Note: the PDK is modified. The flow below ran on ASAP7 with modified .lib files, in which the cells' delays, pin capacitances and power were randomly rescaled. The results are therefore not those of the original ASAP7. The other PDK files (.lef, .gds, wire RC) are unchanged.

`src/rtl/instr_issue_ctrl.sv`:
```
// Issue sequencer: buffers instructions, feeds the decoder one at a time, retires on execute completion.
// Optional EXEC watchdog enabled by defining ISSUE_TIMEOUT_EN.
module instr_issue_ctrl #(
    parameter int BUS_WIDTH      = 33,
    parameter int OPCODE_WIDTH   = 5,
    parameter int FIFO_DEPTH     = 4,
    parameter int TIMEOUT_CYCLES = 64
) (
    input  logic                               clk,
    input  logic                               rst_n,
    input  logic                               in_valid,
    input  logic [BUS_WIDTH-1:0]               in_instr,
    output logic                               in_ready,
    input  logic                               flush,
    output logic                               instr_valid,
    output logic [BUS_WIDTH-1:0]               instr,
    input  logic [OPCODE_WIDTH-1:0]            dec_opcode,
    input  logic                               exe_done,
    input  logic [OPCODE_WIDTH-1:0]            exe_done_op,
    output logic [OPCODE_WIDTH-1:0]            op_done,
    output logic                               next_instr,
    output logic                               busy,
    output logic [$clog2(FIFO_DEPTH+1)-1:0]    fifo_count,
    output logic                               err_mismatch,
    output logic                               err_timeout
);

    localparam int CW = $clog2(FIFO_DEPTH + 1);
    localparam int PW = $clog2(FIFO_DEPTH);
    localparam logic [CW-1:0] FULL = CW'(FIFO_DEPTH);

    localparam logic [2:0] S_IDLE   = 3'd0;
    localparam logic [2:0] S_ISSUE  = 3'd1;
    localparam logic [2:0] S_DECODE = 3'd2;
    localparam logic [2:0] S_EXEC   = 3'd3;
    localparam logic [2:0] S_RETIRE = 3'd4;

    logic [BUS_WIDTH-1:0]    mem_q [FIFO_DEPTH];
    logic [PW-1:0]           wr_ptr_q, wr_ptr_d;
    logic [PW-1:0]           rd_ptr_q, rd_ptr_d;
    logic [CW-1:0]           count_q, count_d;
    logic [2:0]              state_q, state_d;
    logic [BUS_WIDTH-1:0]    instr_q, instr_d;
    logic [OPCODE_WIDTH-1:0] op_q, op_d;
    logic                    err_mis_q, err_mis_d;
    logic                    full, empty, push, pop, match, expire;

    assign full  = (count_q == FULL);
    assign empty = (count_q == '0);
    assign push  = in_valid & ~full & ~flush;
    assign match = exe_done & (exe_done_op == op_q);

`ifdef ISSUE_TIMEOUT_EN
    localparam int TW = $clog2(TIMEOUT_CYCLES + 1);
    localparam logic [TW-1:0] TMO_LAST = TW'(TIMEOUT_CYCLES - 1);

    logic [TW-1:0] tmo_q, tmo_d;
    logic          err_tmo_q, err_tmo_d;

    // Counter is zero on the first EXEC cycle because it idles at zero elsewhere.
    assign expire = (state_q == S_EXEC) & (tmo_q == TMO_LAST);

    always_comb begin
        tmo_d     = (state_q == S_EXEC) ? tmo_q + TW'(1) : '0;
        err_tmo_d = err_tmo_q | (expire & ~match);
    end

    always_ff @(posedge clk or negedge rst_n) begin
        if (!rst_n) begin
            tmo_q     <= '0;
            err_tmo_q <= 1'b0;
        end else begin
            tmo_q     <= tmo_d;
            err_tmo_q <= err_tmo_d;
        end
    end

    assign err_timeout = err_tmo_q;
`else
    assign expire      = 1'b0;
    assign err_timeout = 1'b0;
`endif

    always_comb begin
        state_d   = state_q;
        instr_d   = instr_q;
        op_d      = op_q;
        err_mis_d = err_mis_q;
        pop       = 1'b0;
        unique case (state_q)
            S_IDLE: begin
                if (!empty) begin
                    pop     = 1'b1;
                    state_d = S_ISSUE;
                end
            end
            S_ISSUE: state_d = S_DECODE;
            S_DECODE: begin
                op_d    = dec_opcode;
                state_d = (dec_opcode == '0) ? S_RETIRE : S_EXEC;
            end
            S_EXEC: begin
                if (match || expire) state_d = S_RETIRE;
                if (exe_done && !match) err_mis_d = 1'b1;
            end
            S_RETIRE: begin
                if (!empty) begin
                    pop     = 1'b1;
                    state_d = S_ISSUE;
                end else begin
                    state_d = S_IDLE;
                end
            end
            default: state_d = S_IDLE;
        endcase
        if (flush) begin
            state_d = S_IDLE;
            pop     = 1'b0;
        end
        if (pop) instr_d = mem_q[rd_ptr_q];
    end

    always_comb begin
        wr_ptr_d = push ? wr_ptr_q + PW'(1) : wr_ptr_q;
        rd_ptr_d = pop ? rd_ptr_q + PW'(1) : rd_ptr_q;
        count_d  = count_q + CW'(push) - CW'(pop);
        if (flush) begin
            wr_ptr_d = '0;
            rd_ptr_d = '0;
            count_d  = '0;
        end
    end

    always_ff @(posedge clk) begin
        if (push) mem_q[wr_ptr_q] <= in_instr;
    end

    always_ff @(posedge clk or negedge rst_n) begin
        if (!rst_n) begin
            state_q   <= S_IDLE;
            wr_ptr_q  <= '0;
            rd_ptr_q  <= '0;
            count_q   <= '0;
            instr_q   <= '0;
            op_q      <= '0;
            err_mis_q <= 1'b0;
        end else begin
            state_q   <= state_d;
            wr_ptr_q  <= wr_ptr_d;
            rd_ptr_q  <= rd_ptr_d;
            count_q   <= count_d;
            instr_q   <= instr_d;
            op_q      <= op_d;
            err_mis_q <= err_mis_d;
        end
    end

    assign in_ready     = rst_n & ~full;
    assign instr_valid  = (state_q == S_ISSUE);
    assign instr        = instr_q;
    assign next_instr   = (state_q == S_RETIRE);
    assign op_done      = next_instr ? op_q : '0;
    assign busy         = (state_q != S_IDLE);
    assign fifo_count   = count_q;
    assign err_mismatch = err_mis_q;

endmodule

```
`config.mk`:
```
export PLATFORM = asap7
export DESIGN_NAME = instr_issue_ctrl
export DESIGN_NICKNAME = d
export VERILOG_FILES = /design/src/rtl/instr_issue_ctrl.sv
export SDC_FILE = /design/constraint.sdc
export NUM_CORES = 1
export LEC_CHECK = 0
export BC_NLDM_LIB_FILES = /design/modified/asap7sc7p5t_AO_RVT_FF_nldm_211120.lib /design/modified/asap7sc7p5t_INVBUF_RVT_FF_nldm_220122.lib /design/modified/asap7sc7p5t_OA_RVT_FF_nldm_211120.lib /design/modified/asap7sc7p5t_SIMPLE_RVT_FF_nldm_211120.lib /design/modified/asap7sc7p5t_SEQ_RVT_FF_nldm_220123.lib
export BUFFER_PORTS_ARGS = -buffer_cell BUFx4_ASAP7_75t_R
export CAP_MARGIN = 20
export CORE_AREA = 1 1 16.9 17.1
export CORNER = BC
export DETAILED_ROUTE_END_ITERATION = 10
export DIE_AREA = 0 0 17.9 18.1
export PLACE_DENSITY_LB_ADDON = 0.08
export SLEW_MARGIN = 0
export SYNTH_ARGS = -nofsm -noshare
export SYNTH_HDL_FRONTEND = slang
export SYNTH_SLANG_ARGS = --single-unit
export TNS_END_PERCENT = 30
```
`constraint.sdc`:
```
# times in ps, capacitances in fF
create_clock -name clk -period 880 [get_ports clk]
set_clock_uncertainty 15 [all_clocks]
set_input_delay 44 -clock clk [delete_from_list [all_inputs] [get_ports clk]]
set_output_delay 44 -clock clk [all_outputs]
set_load 0.5 [all_outputs]
```
`asap7_excerpts/config.mk`:
```
# Excerpt of asap7/config.mk
# A value set with ?= is a default, which the design's own settings replace.
export DONT_USE_CELLS          = *x1p*_ASAP7* *xp*_ASAP7*
export DONT_USE_CELLS          += SDF* ICG*
export PLACE_DENSITY ?= 0.60
export MIN_ROUTING_LAYER       ?= M2
export MIN_CLK_ROUTING_LAYER   ?= M4
export MAX_ROUTING_LAYER       ?= M7
```
`asap7_excerpts/tech.lef`:
```
# Excerpt of asap7/lef/asap7_tech_1x_201209.lef
LAYER M2
  TYPE ROUTING ;
  DIRECTION HORIZONTAL ;
  WIDTH 0.018 ;
  PITCH 0.045 0.036 ;
END M2
LAYER M3
  TYPE ROUTING ;
  DIRECTION VERTICAL ;
  PITCH 0.036 ;
  WIDTH 0.018 ;
END M3
LAYER M4
  TYPE ROUTING ;
  DIRECTION HORIZONTAL ;
  PITCH 0.048 ;
  WIDTH 0.024 ;
END M4
LAYER M5
  TYPE ROUTING ;
  DIRECTION VERTICAL ;
  PITCH 0.048 ;
  WIDTH 0.024 ;
END M5
LAYER M6
  TYPE ROUTING ;
  DIRECTION HORIZONTAL ;
  PITCH 0.064 ;
  WIDTH 0.032 ;
END M6
LAYER M7
  TYPE ROUTING ;
  DIRECTION VERTICAL ;
  PITCH 0.064 ;
  WIDTH 0.032 ;
  TYPE ROUTING ;
  DIRECTION VERTICAL ;
END M7
# Excerpt of asap7/lef/asap7sc7p5t_28_R_1x_220121a.lef
SITE asap7sc7p5t
  CLASS CORE ;
  SIZE 0.054 BY 0.270 ;
END asap7sc7p5t
```
`asap7_excerpts/setRC.tcl`:
```
# Excerpt of asap7/setRC.tcl
# Resistance in kohm and capacitance in fF, per um of wire. Final timing uses extracted values instead.
set_layer_rc -layer M2 -resistance 4.62311E-02 -capacitance 1.84542E-01
set_layer_rc -layer M3 -resistance 3.63251E-02 -capacitance 1.53955E-01
set_layer_rc -layer M4 -resistance 2.03083E-02 -capacitance 1.89434E-01
set_layer_rc -layer M5 -resistance 1.93005E-02 -capacitance 1.71593E-01
set_layer_rc -layer M6 -resistance 1.18619E-02 -capacitance 1.76146E-01
set_layer_rc -layer M7 -resistance 1.25311E-02 -capacitance 1.47030E-01
set_wire_rc -signal -resistance 3.23151E-02 -capacitance 1.73323E-01
set_wire_rc -clock -resistance 5.13971E-02 -capacitance 1.44549E-01
```
`asap7_excerpts/modified/cells.lib`:
```
/* modified .lib: these are not the original PDK's values */
/* Excerpt of the modified library that the flow read. Cells: for some kinds of gate, the type with
   the most instances after synthesis (run 1). Some cells of the worst setup path after synthesis
   (run 1) are included. Some of that path's arcs have their delay table, with only the index points
   near the path's slews and loads. Where several tables fit an arc's edges, the slowest sets its
   delay; tables that set no delay on this path are left out. The other tables are samples, cut to
   their first index points. Units and nominal conditions, the same in each file, are given once.
   Everything else is left out. */
/* /design/modified/asap7sc7p5t_AO_RVT_FF_nldm_211120.lib (modified) */
library (asap7sc7p5t_AO_RVT_FF_nldm_211120) {
  delay_model : table_lookup;
  capacitive_load_unit (1,ff);
  leakage_power_unit : "1pW";
  time_unit : "1ps";
  voltage_unit : "1V";
  nom_voltage : 0.77;
  lu_table_template (delay_template_7x7_x1) {
    variable_1 : input_net_transition;
    variable_2 : total_output_net_capacitance;
  }
  power_lut_template (power_template_7x7_x1) {
    variable_1 : input_transition_time;
    variable_2 : total_output_net_capacitance;
  }
  cell (AO21x1_ASAP7_75t_R) {
    area : 0.08748;
    leakage_power () {
      value : 138.606;
    }
    pin (Y) {
      direction : output;
      function : "(A1 * A2) + (B)";
      max_capacitance : 46.08;
      timing () {
        related_pin : "A1";
        timing_sense : positive_unate;
        timing_type : combinational;
        cell_rise (delay_template_7x7_x1) {
          index_1 ("5, 10");
          index_2 ("0.72, 1.44, 2.88");
          values ( \
            "18.7044, 22.1549, 28.3354", \
            "20.0362, 23.4924, 29.6646" \
          );
        }
      }
      internal_power () {
        related_pin : "B";
        when : "(!A1 * !A2)";
        rise_power (power_template_7x7_x1) {
          index_1 ("5, 10, 20");
          index_2 ("0.72, 1.44, 2.88");
          values ( \
            "0.149476, 0.156508, 0.162606", \
            "0.142298, 0.148085, 0.154397", \
            "0.138096, 0.143341, 0.150007" \
          );
        }
      }
    }
    pin (A1) {
      direction : input;
      capacitance : 0.843211;
      rise_capacitance : 0.843211;
      fall_capacitance : 0.831772;
    }
    pin (A2) {
      direction : input;
      capacitance : 0.862475;
      rise_capacitance : 0.862475;
      fall_capacitance : 0.862241;
    }
    pin (B) {
      direction : input;
      capacitance : 0.86287;
      rise_capacitance : 0.852472;
      fall_capacitance : 0.86287;
    }
  }
}
/* /design/modified/asap7sc7p5t_INVBUF_RVT_FF_nldm_220122.lib (modified) */
library (asap7sc7p5t_INVBUF_RVT_FF_nldm_211120) {
  lu_table_template (delay_template_7x7_x1) {
    variable_1 : input_net_transition;
    variable_2 : total_output_net_capacitance;
  }
  cell (BUFx2_ASAP7_75t_R) {
    area : 0.0729;
    leakage_power () {
      value : 126.989;
    }
    pin (Y) {
      direction : output;
      function : "A";
      max_capacitance : 92.16;
    }
    pin (A) {
      direction : input;
      capacitance : 0.859793;
      rise_capacitance : 0.859793;
      fall_capacitance : 0.859292;
    }
  }
  cell (BUFx3_ASAP7_75t_R) {
    area : 0.08748;
    pin (Y) {
      direction : output;
      function : "A";
      max_capacitance : 92.16;
      timing () {
        related_pin : "A";
        timing_sense : positive_unate;
        timing_type : combinational;
        cell_rise (delay_template_7x7_x1) {
          index_1 ("5, 10");
          index_2 ("2.88, 5.76, 11.52, 23.04");
          values ( \
            "21.2331, 25.8696, 34.3731, 50.8253", \
            "23.6442, 28.263, 36.7544, 53.2088" \
          );
        }
      }
    }
    pin (A) {
      direction : input;
      capacitance : 1.03333;
      rise_capacitance : 1.03312;
      fall_capacitance : 1.03333;
    }
  }
  cell (INVx1_ASAP7_75t_R) {
    area : 0.04374;
    leakage_power () {
      value : 51.2074;
    }
    pin (Y) {
      direction : output;
      function : "!A";
      max_capacitance : 46.08;
      timing () {
        related_pin : "A";
        timing_sense : negative_unate;
        timing_type : combinational;
        cell_rise (delay_template_7x7_x1) {
          index_1 ("5, 10");
          index_2 ("0.72, 1.44, 2.88");
          values ( \
            "6.48656, 8.95298, 13.7826", \
            "8.33247, 11.0532, 15.8611" \
          );
        }
      }
    }
    pin (A) {
      direction : input;
      capacitance : 0.861482;
      rise_capacitance : 0.861434;
      fall_capacitance : 0.861482;
    }
  }
}
/* /design/modified/asap7sc7p5t_OA_RVT_FF_nldm_211120.lib (modified) */
library (asap7sc7p5t_OA_RVT_FF_nldm_211120) {
  lu_table_template (delay_template_7x7_x1) {
    variable_1 : input_net_transition;
    variable_2 : total_output_net_capacitance;
  }
  cell (OA21x2_ASAP7_75t_R) {
    area : 0.10206;
    leakage_power () {
      value : 190.613;
    }
    pin (Y) {
      direction : output;
      function : "(A1 * B) + (A2 * B)";
      max_capacitance : 92.16;
      timing () {
        related_pin : "A1";
        timing_sense : positive_unate;
        timing_type : combinational;
        cell_rise (delay_template_7x7_x1) {
          index_1 ("5, 10");
          index_2 ("1.44, 2.88");
          values ( \
            "20.9875, 24.3833", \
            "22.9486, 26.3452" \
          );
        }
      }
    }
    pin (A1) {
      direction : input;
      capacitance : 0.772946;
      rise_capacitance : 0.76265;
      fall_capacitance : 0.772946;
    }
    pin (A2) {
      direction : input;
      capacitance : 0.810612;
      rise_capacitance : 0.810612;
      fall_capacitance : 0.810526;
    }
    pin (B) {
      direction : input;
      capacitance : 0.795401;
      rise_capacitance : 0.795401;
      fall_capacitance : 0.786565;
    }
  }
}
/* /design/modified/asap7sc7p5t_SIMPLE_RVT_FF_nldm_211120.lib (modified) */
library (asap7sc7p5t_SIMPLE_RVT_FF_nldm_250407) {
  lu_table_template (delay_template_7x7) {
    variable_1 : input_net_transition;
    variable_2 : total_output_net_capacitance;
  }
  power_lut_template (power_template_7x7) {
    variable_1 : input_transition_time;
    variable_2 : total_output_net_capacitance;
  }
  cell (AND2x2_ASAP7_75t_R) {
    area : 0.08748;
    cell_leakage_power : 127.031;
    leakage_power () {
      value : 127.031;
    }
    pin (Y) {
      direction : output;
      function : "(A * B)";
      max_capacitance : 92.16;
      timing () {
        related_pin : "B";
        timing_sense : positive_unate;
        timing_type : combinational;
        cell_rise (delay_template_7x7) {
          index_1 ("10, 20");
          index_2 ("1.44, 2.88");
          values ( \
            "15.5272, 17.9527", \
            "18.1138, 20.538" \
          );
        }
      }
    }
    pin (A) {
      direction : input;
      capacitance : 0.656011;
      rise_capacitance : 0.656011;
      fall_capacitance : 0.642914;
    }
    pin (B) {
      direction : input;
      capacitance : 0.669333;
      rise_capacitance : 0.668321;
      fall_capacitance : 0.669333;
    }
  }
  cell (FAx1_ASAP7_75t_R) {
    area : 0.20412;
    cell_leakage_power : 283.589;
    leakage_power () {
      value : 283.589;
    }
    pin (CON) {
      direction : output;
      function : "(!A * !B) + (!A * !CI) + (!B * !CI)";
      max_capacitance : 46.08;
      timing () {
        related_pin : "CI";
        timing_sense : negative_unate;
        timing_type : combinational;
        when : "(!A * B)";
        cell_rise (delay_template_7x7) {
          index_1 ("10, 20, 40");
          index_2 ("0.72, 1.44");
          values ( \
            "21.1583, 26.7066", \
            "25.5343, 31.0578", \
            "32.7134, 39.43" \
          );
        }
      }
    }
    pin (SN) {
      direction : output;
      function : "(A * B * !CI) + (A * !B * CI) + (!A * B * CI) + (!A * !B * !CI)";
      max_capacitance : 46.08;
    }
    pin (A) {
      direction : input;
      capacitance : 2.30891;
      rise_capacitance : 2.30891;
      fall_capacitance : 2.30678;
    }
    pin (B) {
      direction : input;
      capacitance : 2.53344;
      rise_capacitance : 2.52974;
      fall_capacitance : 2.53344;
    }
    pin (CI) {
      direction : input;
      capacitance : 1.86596;
      rise_capacitance : 1.86342;
      fall_capacitance : 1.86596;
    }
  }
  cell (NAND2x1_ASAP7_75t_R) {
    area : 0.08748;
    cell_leakage_power : 90.5483;
    leakage_power () {
      value : 90.5483;
    }
    pin (Y) {
      direction : output;
      function : "(!A) + (!B)";
      max_capacitance : 46.08;
      timing () {
        related_pin : "A";
        timing_sense : negative_unate;
        timing_type : combinational;
        cell_rise (delay_template_7x7) {
          index_1 ("5, 10");
          index_2 ("0.72, 1.44, 2.88");
          values ( \
            "10.8569, 13.6601, 19.109", \
            "13.1516, 15.9715, 21.4575" \
          );
        }
      }
      internal_power () {
        related_pin : "B";
        rise_power (power_template_7x7) {
          index_1 ("5, 10");
          index_2 ("0.72, 1.44, 2.88");
          values ( \
            "0.186474, 0.203877, 0.219799", \
            "0.170076, 0.185174, 0.202735" \
          );
        }
      }
    }
    pin (A) {
      direction : input;
      capacitance : 1.45662;
      rise_capacitance : 1.45662;
      fall_capacitance : 1.41117;
    }
    pin (B) {
      direction : input;
      capacitance : 1.45874;
      rise_capacitance : 1.45657;
      fall_capacitance : 1.45874;
    }
  }
  cell (NOR2x1_ASAP7_75t_R) {
    area : 0.08748;
    cell_leakage_power : 68.3506;
    leakage_power () {
      value : 68.3506;
    }
    pin (Y) {
      direction : output;
      function : "(!A * !B)";
      max_capacitance : 46.08;
    }
    pin (A) {
      direction : input;
      capacitance : 1.19838;
      rise_capacitance : 1.15803;
      fall_capacitance : 1.19838;
    }
    pin (B) {
      direction : input;
      capacitance : 1.21461;
      rise_capacitance : 1.21461;
      fall_capacitance : 1.21245;
    }
  }
  cell (NOR3x1_ASAP7_75t_R) {
    area : 0.16038;
    pin (Y) {
      direction : output;
      function : "(!A * !B * !C)";
      max_capacitance : 46.08;
      timing () {
        related_pin : "C";
        timing_sense : negative_unate;
        timing_type : combinational;
        cell_fall (delay_template_7x7) {
          index_1 ("10, 20, 40");
          index_2 ("0.72, 1.44, 2.88, 5.76");
          values ( \
            "11.8317, 13.8669, 17.744, 25.2164", \
            "15.0276, 17.2121, 21.1458, 28.6487", \
            "19.6771, 22.4526, 27.3146, 35.555" \
          );
        }
      }
    }
    pin (A) {
      direction : input;
      capacitance : 1.57875;
      rise_capacitance : 1.57875;
      fall_capacitance : 1.57357;
    }
    pin (B) {
      direction : input;
      capacitance : 1.53614;
      rise_capacitance : 1.48194;
      fall_capacitance : 1.53614;
    }
    pin (C) {
      direction : input;
      capacitance : 1.49292;
      rise_capacitance : 1.43283;
      fall_capacitance : 1.49292;
    }
  }
  cell (OR2x2_ASAP7_75t_R) {
    area : 0.08748;
    cell_leakage_power : 113.207;
    leakage_power () {
      value : 113.207;
    }
    pin (Y) {
      direction : output;
      function : "(A) + (B)";
      max_capacitance : 92.16;
      timing () {
        related_pin : "B";
        timing_sense : positive_unate;
        timing_type : combinational;
        cell_rise (delay_template_7x7) {
          index_1 ("20, 40");
          index_2 ("1.44, 2.88");
          values ( \
            "23.3433, 26.4125", \
            "28.405, 31.557" \
          );
        }
      }
    }
    pin (A) {
      direction : input;
      capacitance : 0.602825;
      rise_capacitance : 0.589587;
      fall_capacitance : 0.602825;
    }
    pin (B) {
      direction : input;
      capacitance : 0.600644;
      rise_capacitance : 0.600644;
      fall_capacitance : 0.600045;
    }
  }
  cell (TIEHIx1_ASAP7_75t_R) {
    area : 0.04374;
    cell_leakage_power : 1.72104;
    leakage_power () {
      value : 1.72104;
    }
    pin (H) {
      direction : output;
      function : "1";
    }
  }
  cell (XNOR2x2_ASAP7_75t_R) {
    area : 0.16038;
    cell_leakage_power : 213.024;
    leakage_power () {
      value : 213.024;
    }
    pin (Y) {
      direction : output;
      function : "(A * B) + (!A * !B)";
      max_capacitance : 92.16;
      timing () {
        related_pin : "A";
        timing_sense : negative_unate;
        timing_type : combinational;
        when : "!B";
        cell_fall (delay_template_7x7) {
          index_1 ("40, 80, 160");
          index_2 ("1.44, 2.88");
          values ( \
            "49.7299, 53.7838", \
            "56.762, 60.8074", \
            "66.0856, 70.1463" \
          );
        }
      }
    }
    pin (A) {
      direction : input;
      capacitance : 1.2554;
      rise_capacitance : 1.24796;
      fall_capacitance : 1.2554;
    }
    pin (B) {
      direction : input;
      capacitance : 1.17663;
      rise_capacitance : 1.17663;
      fall_capacitance : 1.06513;
    }
  }
}
/* /design/modified/asap7sc7p5t_SEQ_RVT_FF_nldm_220123.lib (modified) */
library (asap7sc7p5t_SEQ_RVT_FF_nldm_220123) {
  lu_table_template (delay_template_7x7) {
    variable_1 : input_net_transition;
    variable_2 : total_output_net_capacitance;
  }
  power_lut_template (passive_power_template_7x1) {
    variable_1 : input_transition_time;
  }
  cell (DFFASRHQNx1_ASAP7_75t_R) {
    area : 0.37908;
    pin (QN) {
      direction : output;
      function : "IQN";
      max_capacitance : 46.08;
      timing () {
        related_pin : "CLK";
        timing_sense : non_unate;
        timing_type : rising_edge;
        cell_rise (delay_template_7x7) {
          index_1 ("5, 10, 20");
          index_2 ("5.76, 11.52");
          values ( \
            "68.8596, 89.1091", \
            "70.7366, 91.0316", \
            "74.0707, 94.3581" \
          );
        }
      }
    }
    pin (CLK) {
      direction : input;
      capacitance : 0.518247;
      rise_capacitance : 0.518247;
      fall_capacitance : 0.518047;
    }
    pin (D) {
      direction : input;
      capacitance : 0.642132;
      rise_capacitance : 0.642132;
      fall_capacitance : 0.639126;
    }
    pin (RESETN) {
      direction : input;
      capacitance : 0.826996;
      rise_capacitance : 0.826996;
      fall_capacitance : 0.824312;
    }
    pin (SETN) {
      direction : input;
      capacitance : 1.19939;
      rise_capacitance : 1.19697;
      fall_capacitance : 1.19939;
    }
    ff (IQN,IQNN) {
      clear : "!SETN";
      clocked_on : "CLK";
      next_state : "!D";
      preset : "!RESETN";
    }
  }
  cell (DFFHQNx1_ASAP7_75t_R) {
    area : 0.2916;
    leakage_power () {
      value : 307.424;
    }
    pin (QN) {
      direction : output;
      function : "IQN";
      max_capacitance : 46.08;
    }
    pin (CLK) {
      direction : input;
      capacitance : 0.53767;
      rise_capacitance : 0.532972;
      fall_capacitance : 0.53767;
      internal_power () {
        when : "(!D * !QN)";
        fall_power (passive_power_template_7x1) {
          index_1 ("5, 10");
          values ( \
            "0.59125, 0.586477" \
          );
        }
      }
    }
    pin (D) {
      direction : input;
      capacitance : 0.639991;
      rise_capacitance : 0.639991;
      fall_capacitance : 0.637834;
    }
    ff (IQN,IQNN) {
      clocked_on : "CLK";
      next_state : "!D";
    }
  }
}
```
(results with the modified .lib)
# ---- Cells and area after synthesis (run 1), for the excerpt's cell types
# cell_type n total_area_um2
set synth_cells_by_type {}
lappend synth_cells_by_type {DFFHQNx1 132 38.491}
lappend synth_cells_by_type {INVx1 112 4.899}
lappend synth_cells_by_type {AO21x1 104 9.098}
lappend synth_cells_by_type {NAND2x1 104 9.098}
lappend synth_cells_by_type {NOR2x1 78 6.823}
lappend synth_cells_by_type {OA21x2 68 6.940}
lappend synth_cells_by_type {DFFASRHQNx1 49 18.575}
lappend synth_cells_by_type {AND2x2 37 3.237}
lappend synth_cells_by_type {BUFx2 30 2.187}
lappend synth_cells_by_type {BUFx3 20 1.750}
lappend synth_cells_by_type {XNOR2x2 6 0.962}
lappend synth_cells_by_type {OR2x2 4 0.350}
lappend synth_cells_by_type {FAx1 1 0.204}
lappend synth_cells_by_type {NOR3x1 1 0.160}
lappend synth_cells_by_type {TIEHIx1 1 0.044}
lappend synth_cells_by_type {{types not in the excerpt (19)} 144 16.898}
lappend synth_cells_by_type {{all cells} 891 119.716}

# ---- Worst setup path after synthesis (run 1), arc by arc
# No wires, ideal clock.
dict set report synth_launch {
  kind {register to register}
  launch_clk_at_ps 0.0
}
# cell_type pins edges input_slew_ps fanout output_load_fF cell_delay_ps out_arrival_ps
set synth_path_arcs {}
lappend synth_path_arcs {DFFASRHQNx1 {CLK to QN} {rise to rise} 0.0 5 8.09 75.2 75.2}
lappend synth_path_arcs {AND3x1 {C to Y} {rise to rise} 70.1 4 3.97 32.2 107.3}
lappend synth_path_arcs {OR2x2 {B to Y} {rise to rise} 27.6 1 1.03 24.4 131.7}
lappend synth_path_arcs {BUFx3 {A to Y} {rise to rise} 9.9 6 7.60 30.9 162.6}
lappend synth_path_arcs {XNOR2x2 {A to Y} {rise to rise} 29.2 2 2.61 42.8 205.4}
lappend synth_path_arcs {NOR3x1 {C to Y} {rise to fall} 21.0 1 1.87 18.7 224.1}
lappend synth_path_arcs {FAx1 {CI to CON} {fall to rise} 24.5 1 1.25 31.4 255.5}
lappend synth_path_arcs {XNOR2x2 {A to Y} {rise to fall} 54.5 1 1.07 51.2 306.7}
lappend synth_path_arcs {XNOR2x2 {B to Y} {fall to rise} 13.9 1 0.67 34.1 340.8}
lappend synth_path_arcs {AND2x2 {B to Y} {rise to rise} 11.9 1 0.64 14.7 355.4}
dict set report synth_path_end {
  arrival_time_ps 355.4
  required_ps 847.0
  slack_ps 491.5
}

(results with the modified .lib)
==> results of run 1 <==
## final cells by class
type,count,area (sq um),share of cell area
multi-input combinational,533,52.0,0.353
timing repair buffer,265,22.2,0.151
tap,118,3.44,0.0233
tie,50,2.19,0.0148
clock inverter,9,0.700,0.00475
clock buffer,23,4.71,0.0320
sequential,181,57.1,0.387
inverter,114,5.02,0.0340
## placed cells by master, fill, tap and decap left out, types with 34 or more instances in the layout
| cell type | n |
|---|---|
| NAND2x1 | 104 |
| BUFx2 | 163 |
| AND2x2 | 37 |
| OA211x2 | 67 |
| OA21x2 | 68 |
| AO21x1 | 104 |
| INVx1 | 112 |
| DFFASRHQNx1 | 49 |
| NOR2x1 | 78 |
| AOI21x1 | 34 |
| BUFx4 | 94 |
| DFFHQNx1 | 132 |
| TIEHIx1 | 49 |
## where the power goes
part / switching [uW] / internal [uW]
combinational: 292 / 393
clock: 135 / 128
sequential: 144 / 450
total: 571 / 970
## per-layer routing
layer	part of all wire	GRT usage	vias to the layer above	routed length (um)
M7	0	0	-	0
M6	0	0	0	0
M5	0.022	0.0204	0	49
M4	0.057	0.0206	52	127
M3	0.48	0.174	279	1050
M2	0.44	0.202	4435	981
M1	-	-	3373	-
## through the flow
step / instances / instance area, sq um
2_1_floorplan: 939 / 122
3_3_place_gp: 1097 / 130
3_5_place_dp: 1097 / 130
4_1_cts: 1293 / 147
5_1_grt: 1293 / 147
6_report: 1293 / 147
## cell families after synthesis
kind of cell	share of synthesized area
AOI/OAI and AO/OA	0.237
adders and majority gates	0.00171
other	0.000731
and+or+nand+nor	0.182
buffers and inverters	0.0884
DFF	0.477
xor gates and xnor gates	0.0134
## path summary, 6_finish.rpt
path	to	start	depth (start not counted)	slack [ps]
setup reg to reg	mem_q[1][26]	fifo_count[1]	7	384
hold / removal	op_q[2]	dec_opcode[2]	5	7
hold reg to reg	instr[26]	instr[26]	1	40
min in group asynchronous	instr[28]	rst_n	5	16
max in group asynchronous	wr_ptr_q[1]	rst_n	5	780
setup / recovery	mem_q[1][26]	fifo_count[1]	7	384
## flip-flops by register name, indices dropped and copies added, names as in the netlist
register and cells:
fifo_count 3, state_q 3, op_q 5, err_mismatch 1
wr_ptr_q 2, instr 33, mem_q 132, rd_ptr_q 2
## synth_stat cells (3+ instances only)
cell	count
OR3x1	4
OAI21x1	3
OA21x2	68
BUFx4f	7
AOI21x1	34
NOR2x1	78
AND2x2	37
OA211x2	67
AO21x1	104
AND3x1	7
NAND2x1	104
AND4x1	3
BUFx2	30
DFFHQNx1	132
INVx1	112
BUFx3	20
OR2x2	4
XOR2x2	4
DFFASRHQNx1	49
XNOR2x2	6
## critical path, delay by kind of cell, from the launching register on
family	cells	cell delay, ps
buf+inv	2	134
compound gates	2	54
flops	1	84
simple gates	3	178
==> metrics.txt, run 1 <==
status=completed; Yosys reg bits=181; Max FO, Critical Path=36; slowest stage cell, crit path=OR4x2; width of the die=17.9 um; Worst-path clk slew=24 ps; YS warnings=1; drt pass-1 iters=4; PortBufs=93; DRT antenna net count=0; CP Data Required Time=976 ps; H-Tree Depth=4; Area Overhead vs Synth=23.1%; # fillers=1410; maximum clock rate=2.01 GHz; final WL=2210 um; Vias=8139; worst-margin pin slew=223 ps; initial core utilization=0.475; CTS root buf=BUFx4; Core Region=252 sq um; cts hold-fix bufs=164; Pwr Total=1540 uW; Final Critical Period=496 ps; CP peak stage delay=111 ps; worst slack at placement=415 ps; # rows=59; unrepaired setup endpoints after global routing=no; IO Pins=95; vias in the first global route=7708; Final Setup Violations=0; Cell Area, Synth=120 sq um; CTS sink cnt=181; Syn Inst Count=891; Final Max Tran Viols=0; Seq/Total Area, Yosys=0.477; Tot GR Track Use=0.0855; 1st-iter DRT viols=152; period utilisation layout=0.564; post-synthesis async set-or-reset flop share=0.271; CP Class=reg -> reg; CP arrival=592 ps; Slew headroom=0.303; # diodes=0; largest net degree at the start of global routing=50; Setup Buffers After CTS=0; Fin Setup TNS=0 ps; max-cap viol count=0; DR WL/cell=1.71 um; pwr/cell area=10500 nW/um^2; hpwl dp=1300 um; Critical Path Sink Type=register; kind of path behind the tightest hold check=in -> reg; top post-synthesis cells by area=DFFHQNx1 32%, DFFASRHQNx1 16%, AO21x1 7.6%, NAND2x1 7.6%, OA211x2 6.5%; leakage dissipation=0.143 uW; share of cells above drive strength 1=0.419; die area=324 sq um; DRC Markers=0; nets=1211; Main synth FF type=DFFHQNx1; synthesized area per cell=0.134 sq um; routability cong.=0.522; post-synth cell types=34; Hold WS=7.17 ps; remaining global-route overflow=0; Clock Latency Late Sink=122 ps; Bufs on Longest Clock Path=2; TritonCTS Buffers=17; first-pass GRT wire length=3610 um; CTS tree=built; critical path startpoint category=register; cells traversed along the worst timing path=NAND2x2 > OAI21x1 > OR4x2 > BUFx3 > NAND2x1 > OA21x2 > BUFx2; Final Hold Viols=0; Core Util, Final=0.585; final worst slack=384 ps; biggest area consumer among synthesized cells=DFFHQNx1; die height=18.1 um; Worst VDD drop=3.66 mV; Vias per Instance=6.29; Synth top area share=0.322
No activity file was read; power rests on OpenSTA's default activity.
==> inputs of run 2 (changes only) <==
--- a/config.mk
+++ b/config.mk
@@ -5,13 +5,14 @@
 export SDC_FILE = /design/constraint.sdc
 export NUM_CORES = 1
 export LEC_CHECK = 0
+export ABC_AREA = 1
 export BC_NLDM_LIB_FILES = /design/modified/asap7sc7p5t_AO_RVT_FF_nldm_211120.lib /design/modified/asap7sc7p5t_INVBUF_RVT_FF_nldm_220122.lib /design/modified/asap7sc7p5t_OA_RVT_FF_nldm_211120.lib /design/modified/asap7sc7p5t_SIMPLE_RVT_FF_nldm_211120.lib /design/modified/asap7sc7p5t_SEQ_RVT_FF_nldm_220123.lib
 export BUFFER_PORTS_ARGS = -buffer_cell BUFx4_ASAP7_75t_R
 export CAP_MARGIN = 20
-export CORE_AREA = 1 1 16.9 17.1
+export CORE_AREA = 1 1 17.1 17.3
 export CORNER = BC
 export DETAILED_ROUTE_END_ITERATION = 10
-export DIE_AREA = 0 0 17.9 18.1
+export DIE_AREA = 0 0 18.1 18.3
 export PLACE_DENSITY_LB_ADDON = 0.08
 export SLEW_MARGIN = 0
 export SYNTH_ARGS = -nofsm -noshare
==> constraint.sdc (replaced) <==
# times in ps, capacitances in fF
create_clock -name clk -period 490 [get_ports clk]
set_clock_uncertainty 15 [all_clocks]
set_input_delay 24.5 -clock clk [delete_from_list [all_inputs] [get_ports clk]]
set_output_delay 24.5 -clock clk [all_outputs]
set_load 0.5 [all_outputs]
(results with the modified .lib)
==> run 2 against run 1 <==
First-iteration DRC count is 46% lower. Final cell count is 3.2% higher. Cell area is 2.4% higher. Non-clock buffer count is 39 higher. Clock-buffer cell count is 3 higher. Register-to-register slack worse by 270 ps. Sequential power is 77% higher. Combinational power is 110% higher. Maximum frequency is 31% higher. Via count is 3.0% higher. Critical path type unchanged. Largest cell class unchanged. Largest power group unchanged. Highest routed layer unchanged.
==> metrics.txt, run 2 <==
slowest stage cell, crit path=DFFASRHQNx1; drt pass-1 iters=4; Slew headroom=0.197; worst reg-to-reg setup slack=112 ps; period utilisation layout=0.771; worst-margin pin slew=257 ps; initial core utilization=0.468; vias in the first global route=7961; PortBufs=93; CTS sink cnt=181; largest net degree at the start of global routing=69; critical path startpoint category=register; # rows=60; share of cells above drive strength 1=0.390; FF+latch area=57.1 sq um; Core Region=260 sq um; largest reg by FF count=mem_q; TritonCTS Buffers=17; placed instance area=130 sq um; die height=18.3 um; width of the die=18.1 um; 1st-iter DRT viols=82; routability cong.=0.532; pwr/cell area=19400 nW/um^2; Vias per Instance=6.28; CP Class=reg -> reg; post-CTS sizing=0; maximum clock rate=2.65 GHz; Worst-path clk slew=23 ps; unrepaired setup endpoints after global routing=no; max FFs per register=132; Tot GR Track Use=0.0848; RR Startpoint=state_q[0]; leakage dissipation=0.141 uW; final WL=2280 um; Clock Latency Late Sink=124 ps; r2r endpoint=fifo_count[1]; cell count of the worst reg-to-reg path=7; Bufs on Longest Clock Path=2; CTS root buf=BUFx4; Hold WS=4.22 ps; Main synth FF type=DFFHQNx1; Finished Cell Area=151 sq um; CP dominant cell by count=NOR2x1; count leader, synth=AO21x1; post-synth cell types=33; CP arrival=469 ps; DRC Markers=0; Max FO, Critical Path=11; CP Data Required Time=582 ps; Seq/Total Area, Yosys=0.470; Fin Setup TNS=0 ps; # fillers=1492; nets=1251; most common cell after layout, fill and taps aside=AO21x1; hpwl dp=1250 um; status=completed; die area=331 sq um; most frequent cells in the layout=230 x AO21x1, 209 x BUFx2, 177 x NOR2x1; area of the multi-input gates=54.9 sq um; YS warnings=1; Vias=8381; H-Tree Depth=4; DR WL/cell=1.71 um; remaining global-route overflow=0; synth cell count leaders=230 x AO21x1, 177 x NOR2x1, 132 x DFFHQNx1; kind of path behind the tightest hold check=in -> async; biggest area consumer among synthesized cells=DFFHQNx1; cells traversed along the worst timing path=AND2x2 > AND3x1 > XNOR2x2 > NOR2x1 > FAx1 > NOR2x1 > BUFx2; Yosys reg bits=181; Final Max Tran Viols=0; DRT antenna net count=0; post-synthesis async set-or-reset flop share=0.271; CTS tree=built; Final Hold Viols=0; Syn Inst Count=889; IO Pins=95; # diodes=0; first-pass GRT wire length=3700 um; Area Overhead vs Synth=24.2%; Final Critical Period=378 ps; CP peak stage delay=88 ps; Critical Path Sink Type=register; synthesized area per cell=0.137 sq um; max-cap viol count=0; Final Setup Violations=0; Core Util, Final=0.581; Synth top area share=0.317; Cell Area, Synth=121 sq um; top post-synthesis cells by area=DFFHQNx1 32%, AO21x1 17%, DFFASRHQNx1 15%, NOR2x1 13%, AND2x2 5.4%; Worst VDD drop=6.03 mV
## run 2: final cells by class
cell class                      count  area share
Clock buffer                       26      0.0325
Tap cell                          120      0.0232
Tie cell                           50      0.0145
Clock inverter                      5     0.00261
Inverter                           65      0.0199
Multi-Input combinational cell    583       0.364
Sequential cell                   181       0.378
Timing Repair Buffer              304       0.165
## run 2: what timing repair did
action | in CTS | in global routing
hold buffers | 208 | 0
setup endpoints to repair | 0 | 0
endpoints found under the hold margin | 198 | 0
setup buffers | 0 | 0
## run 2: cell families after synthesis
group | Yosys count | synth area share
simple gates | 299 | 0.227
compound gates | 281 | 0.221
flops | 181 | 0.470
buf+inv | 123 | 0.0774
xor+xnor | 2 | 0.00264
other cells | 2 | 0.000720
fa+ha+maj | 1 | 0.00168
## run 2: worst max-delay path: cells and delay by family (launching register included)
kind / cells / cell delay (ps)
buffers and inverters: 1 / 25
xor gates and xnor gates: 1 / 48
and+or+nand+nor: 4 / 110
DFF: 1 / 88
adders and majority gates: 1 / 75
## run 2: how the worst max path moves through the flow
stage,start,to,cells after the start,slack [ps]
after global routing,state_q[0],fifo_count[1],7,99
after detailed placement,state_q[0],fifo_count[2],7,138
after CTS,state_q[0],fifo_count[1],7,112
final,state_q[0],fifo_count[1],7,112
after global placement,state_q[0],fifo_count[2],7,142
after floorplan,fifo_count[1],fifo_count[2],9,151
## run 2: power breakdown
group	switching (uW)	leakage [uW]	internal, uW	total (uW)
Sequential	213	0.0512	836	1050
Clock	236	0.00713	231	467
Combinational	624	0.0830	791	1420
Total	1070	0.141	1860	2930
## run 2: metrics by stage
stage          power, uW  cells  worst slack (ps)
2_1_floorplan       2200    937               151
3_3_place_gp        2380   1095               142
3_5_place_dp        2380   1095               138
4_1_cts             2940   1334               112
5_1_grt             3040   1334              99.3
6_report            2930   1334               112
## run 2: routing by layer
layer  global-route usage  wire (um)
M6                      0          0
M3                  0.169       1100
M5                 0.0260         66
M2                  0.200        988
M4                 0.0205        127
M7                      0          0
==> inputs of run 3 (changes only) <==
--- a/config.mk
+++ b/config.mk
@@ -5,14 +5,14 @@
 export SDC_FILE = /design/constraint.sdc
 export NUM_CORES = 1
 export LEC_CHECK = 0
-export ABC_AREA = 1
+export ABC_AREA = 0
 export BC_NLDM_LIB_FILES = /design/modified/asap7sc7p5t_AO_RVT_FF_nldm_211120.lib /design/modified/asap7sc7p5t_INVBUF_RVT_FF_nldm_220122.lib /design/modified/asap7sc7p5t_OA_RVT_FF_nldm_211120.lib /design/modified/asap7sc7p5t_SIMPLE_RVT_FF_nldm_211120.lib /design/modified/asap7sc7p5t_SEQ_RVT_FF_nldm_220123.lib
 export BUFFER_PORTS_ARGS = -buffer_cell BUFx4_ASAP7_75t_R
 export CAP_MARGIN = 20
-export CORE_AREA = 1 1 17.1 17.3
+export CORE_AREA = 1 1 16.9 17.1
 export CORNER = BC
 export DETAILED_ROUTE_END_ITERATION = 10
-export DIE_AREA = 0 0 18.1 18.3
+export DIE_AREA = 0 0 17.9 18.1
 export PLACE_DENSITY_LB_ADDON = 0.08
 export SLEW_MARGIN = 0
 export SYNTH_ARGS = -nofsm -noshare
==> constraint.sdc (replaced) <==
# times in ps, capacitances in fF
create_clock -name clk -period 340 [get_ports clk]
set_clock_uncertainty 15 [all_clocks]
set_input_delay 17 -clock clk [delete_from_list [all_inputs] [get_ports clk]]
set_output_delay 17 -clock clk [all_outputs]
set_load 0.5 [all_outputs]
(results with the modified .lib)
==> run 3 against run 2 <==
The flow now finishes with violations (negative setup slack). Sequential power rose by 46%. Final cell count up 1.5%. Via count is 0.67% higher. Die area decreased by 2.2%. Cell area rose by 2.4%. Clock power grew 47%. Combinational power rose by 29%. First-iteration DRC count grew 20%. Maximum frequency rose by 9.2%.
==> metrics.txt, run 3 (same netlist as run 1, synthesis figures left out) <==
status=finished, violations left; violated checks=negative setup slack; RR Startpoint=fifo_count[1]; TritonCTS Buffers=17; critical path startpoint category=register; DRC Markers=0; # rows=59; PortBufs=93; IO Pins=95; remaining global-route overflow=0; Fin Setup TNS=-68.8 ps; Pwr Total=4040 uW; die height=18.1 um; M4 wire len=126 um; Vias per Instance=6.23; final WL=2320 um; Clock Latency Late Sink=122 ps; leakage dissipation=0.155 uW; CTS tree=built; worst slack at placement=-6.51 ps; Final Critical Period=346 ps; DR WL/cell=1.71 um; placed instance area=134 sq um; share of cells above drive strength 1=0.454; Core Region=252 sq um; Max FO, Critical Path=10; 1st-iter DRT viols=98; H-Tree Depth=4; Setup crit start=fifo_count[1]; worst-margin pin slew=138 ps; vias in the first global route=7873; Tot GR Track Use=0.0883; Slew headroom=0.569; width of the die=17.9 um; unrepaired setup endpoints after global routing=yes; Final Hold Viols=0; CP arrival=441 ps; max-cap viol count=0; Bufs on Longest Clock Path=2; DRT antenna net count=0; Hold WS=4.26 ps; Worst VDD drop=8.51 mV; hold depth=6; largest reg by FF count=mem_q; Final Setup Violations=22; initial core utilization=0.475; DR WL M3=1130 um; M2 wire length=1010 um; most frequent cells in the layout=185 x BUFx2, 132 x DFFHQNx1, 111 x INVx1; Critical Path Sink Type=register; kind of path behind the tightest hold check=in -> reg; # diodes=0; maximum clock rate=2.89 GHz; Finished Cell Area=154 sq um; die area=324 sq um; drt pass-1 iters=3; final worst slack=-5.89 ps; hpwl dp=1470 um; routability cong.=0.537; CTS root buf=BUFx4; largest net degree at the start of global routing=51; CP Data Required Time=435 ps; nets=1272; Vias=8437; Final Max Tran Viols=0; cell count of the worst reg-to-reg path=8; period utilisation layout=1.02; hold path start=in_instr[11]; max FFs per register=132; first-pass GRT wire length=3750 um; pwr/cell area=26200 nW/um^2; CP Class=reg -> reg; CTS sink cnt=181; Area Overhead vs Synth=29.0%; most common cell after layout, fill and taps aside=BUFx2; Worst-path clk slew=24 ps
run 3: cell types whose count changed in the layout (fill, tap and decap cells not counted), sizes merged, moves of 4 or more:
cell and change:
NOR2 -105, OA22 -32, INV +48, AND2 -42, NOR3 -4, OA21 +66, XNOR2 +5, AO21 -133
BUF +24, NAND2 +103, OA211 +67, AND3 -19, AOI21 +30
run 3: area by class of cell:
cell class | instances | area (sq um)
clock buffers | 28 | 5.22
clock inverters | 4 | 0.306
fillers | 1387 | 97.6
inverters | 114 | 5.03
multi-input cells | 533 | 52.5
flip-flops and latches | 181 | 57.1
well taps | 118 | 3.44
tie cells | 50 | 2.19
repair buffers | 326 | 28.8
run 3: power breakdown:
part           total, uW  internal, uW  switching [uW]
Sequential          1530          1170             361
Clock                687           350             338
Combinational       1830          1030             792
Total               4040          2550            1490
run 3: routing by layer:
metal  share of wire  track usage  vias up
M1                 -            -     3495
M2              0.43        0.208     4609
M3              0.49        0.183      275
M4             0.054       0.0201       58
M5             0.022       0.0186        0
M6                 0            0        0
M7                 0            0        -
run 3: final timing paths:
| path | end | slack (ps) |
|---|---|---|
| worst min-delay path | mem_q[3][11] | 4 |
| min in group asynchronous | err_mismatch | 15 |
| worst min register to register | instr[17] | 40 |
| worst max register to register | mem_q[1][24] | -6 |
| max in group asynchronous | instr[9] | 171 |
| worst max-delay path | mem_q[1][24] | -6 |
run 3: repair_timing:
| action | in CTS | in global routing |
|---|---|---|
| setup buffers | 3 | 3 |
| gates resized for setup | 0 | 16 |
| pin swaps | 5 | 10 |
| endpoints found under the hold margin | 229 | 1 |
| gates cloned | 0 | 3 |
| endpoints found under the setup margin | 40 | 65 |
| hold buffers | 180 | 1 |
run 3: metrics by stage:
| stage | instances | utilization |
|---|---|---|
| global placement | 1132 | 0.532 |
| finish | 1354 | 0.613 |
| floorplan | 939 | - |
| global route | 1354 | 0.613 |
| detailed placement | 1132 | 0.532 |
| CTS | 1347 | 0.607 |
run 3: worst max-delay path: stages, from the launching register on:
cell	delay, ps
DFFASRHQNx1	71
NAND2x2	28
OAI21x1	18
BUFx3	33
OR4x2	50
BUFx6f	36
BUFx6f	36
NAND2x1	17
OA21x2	24
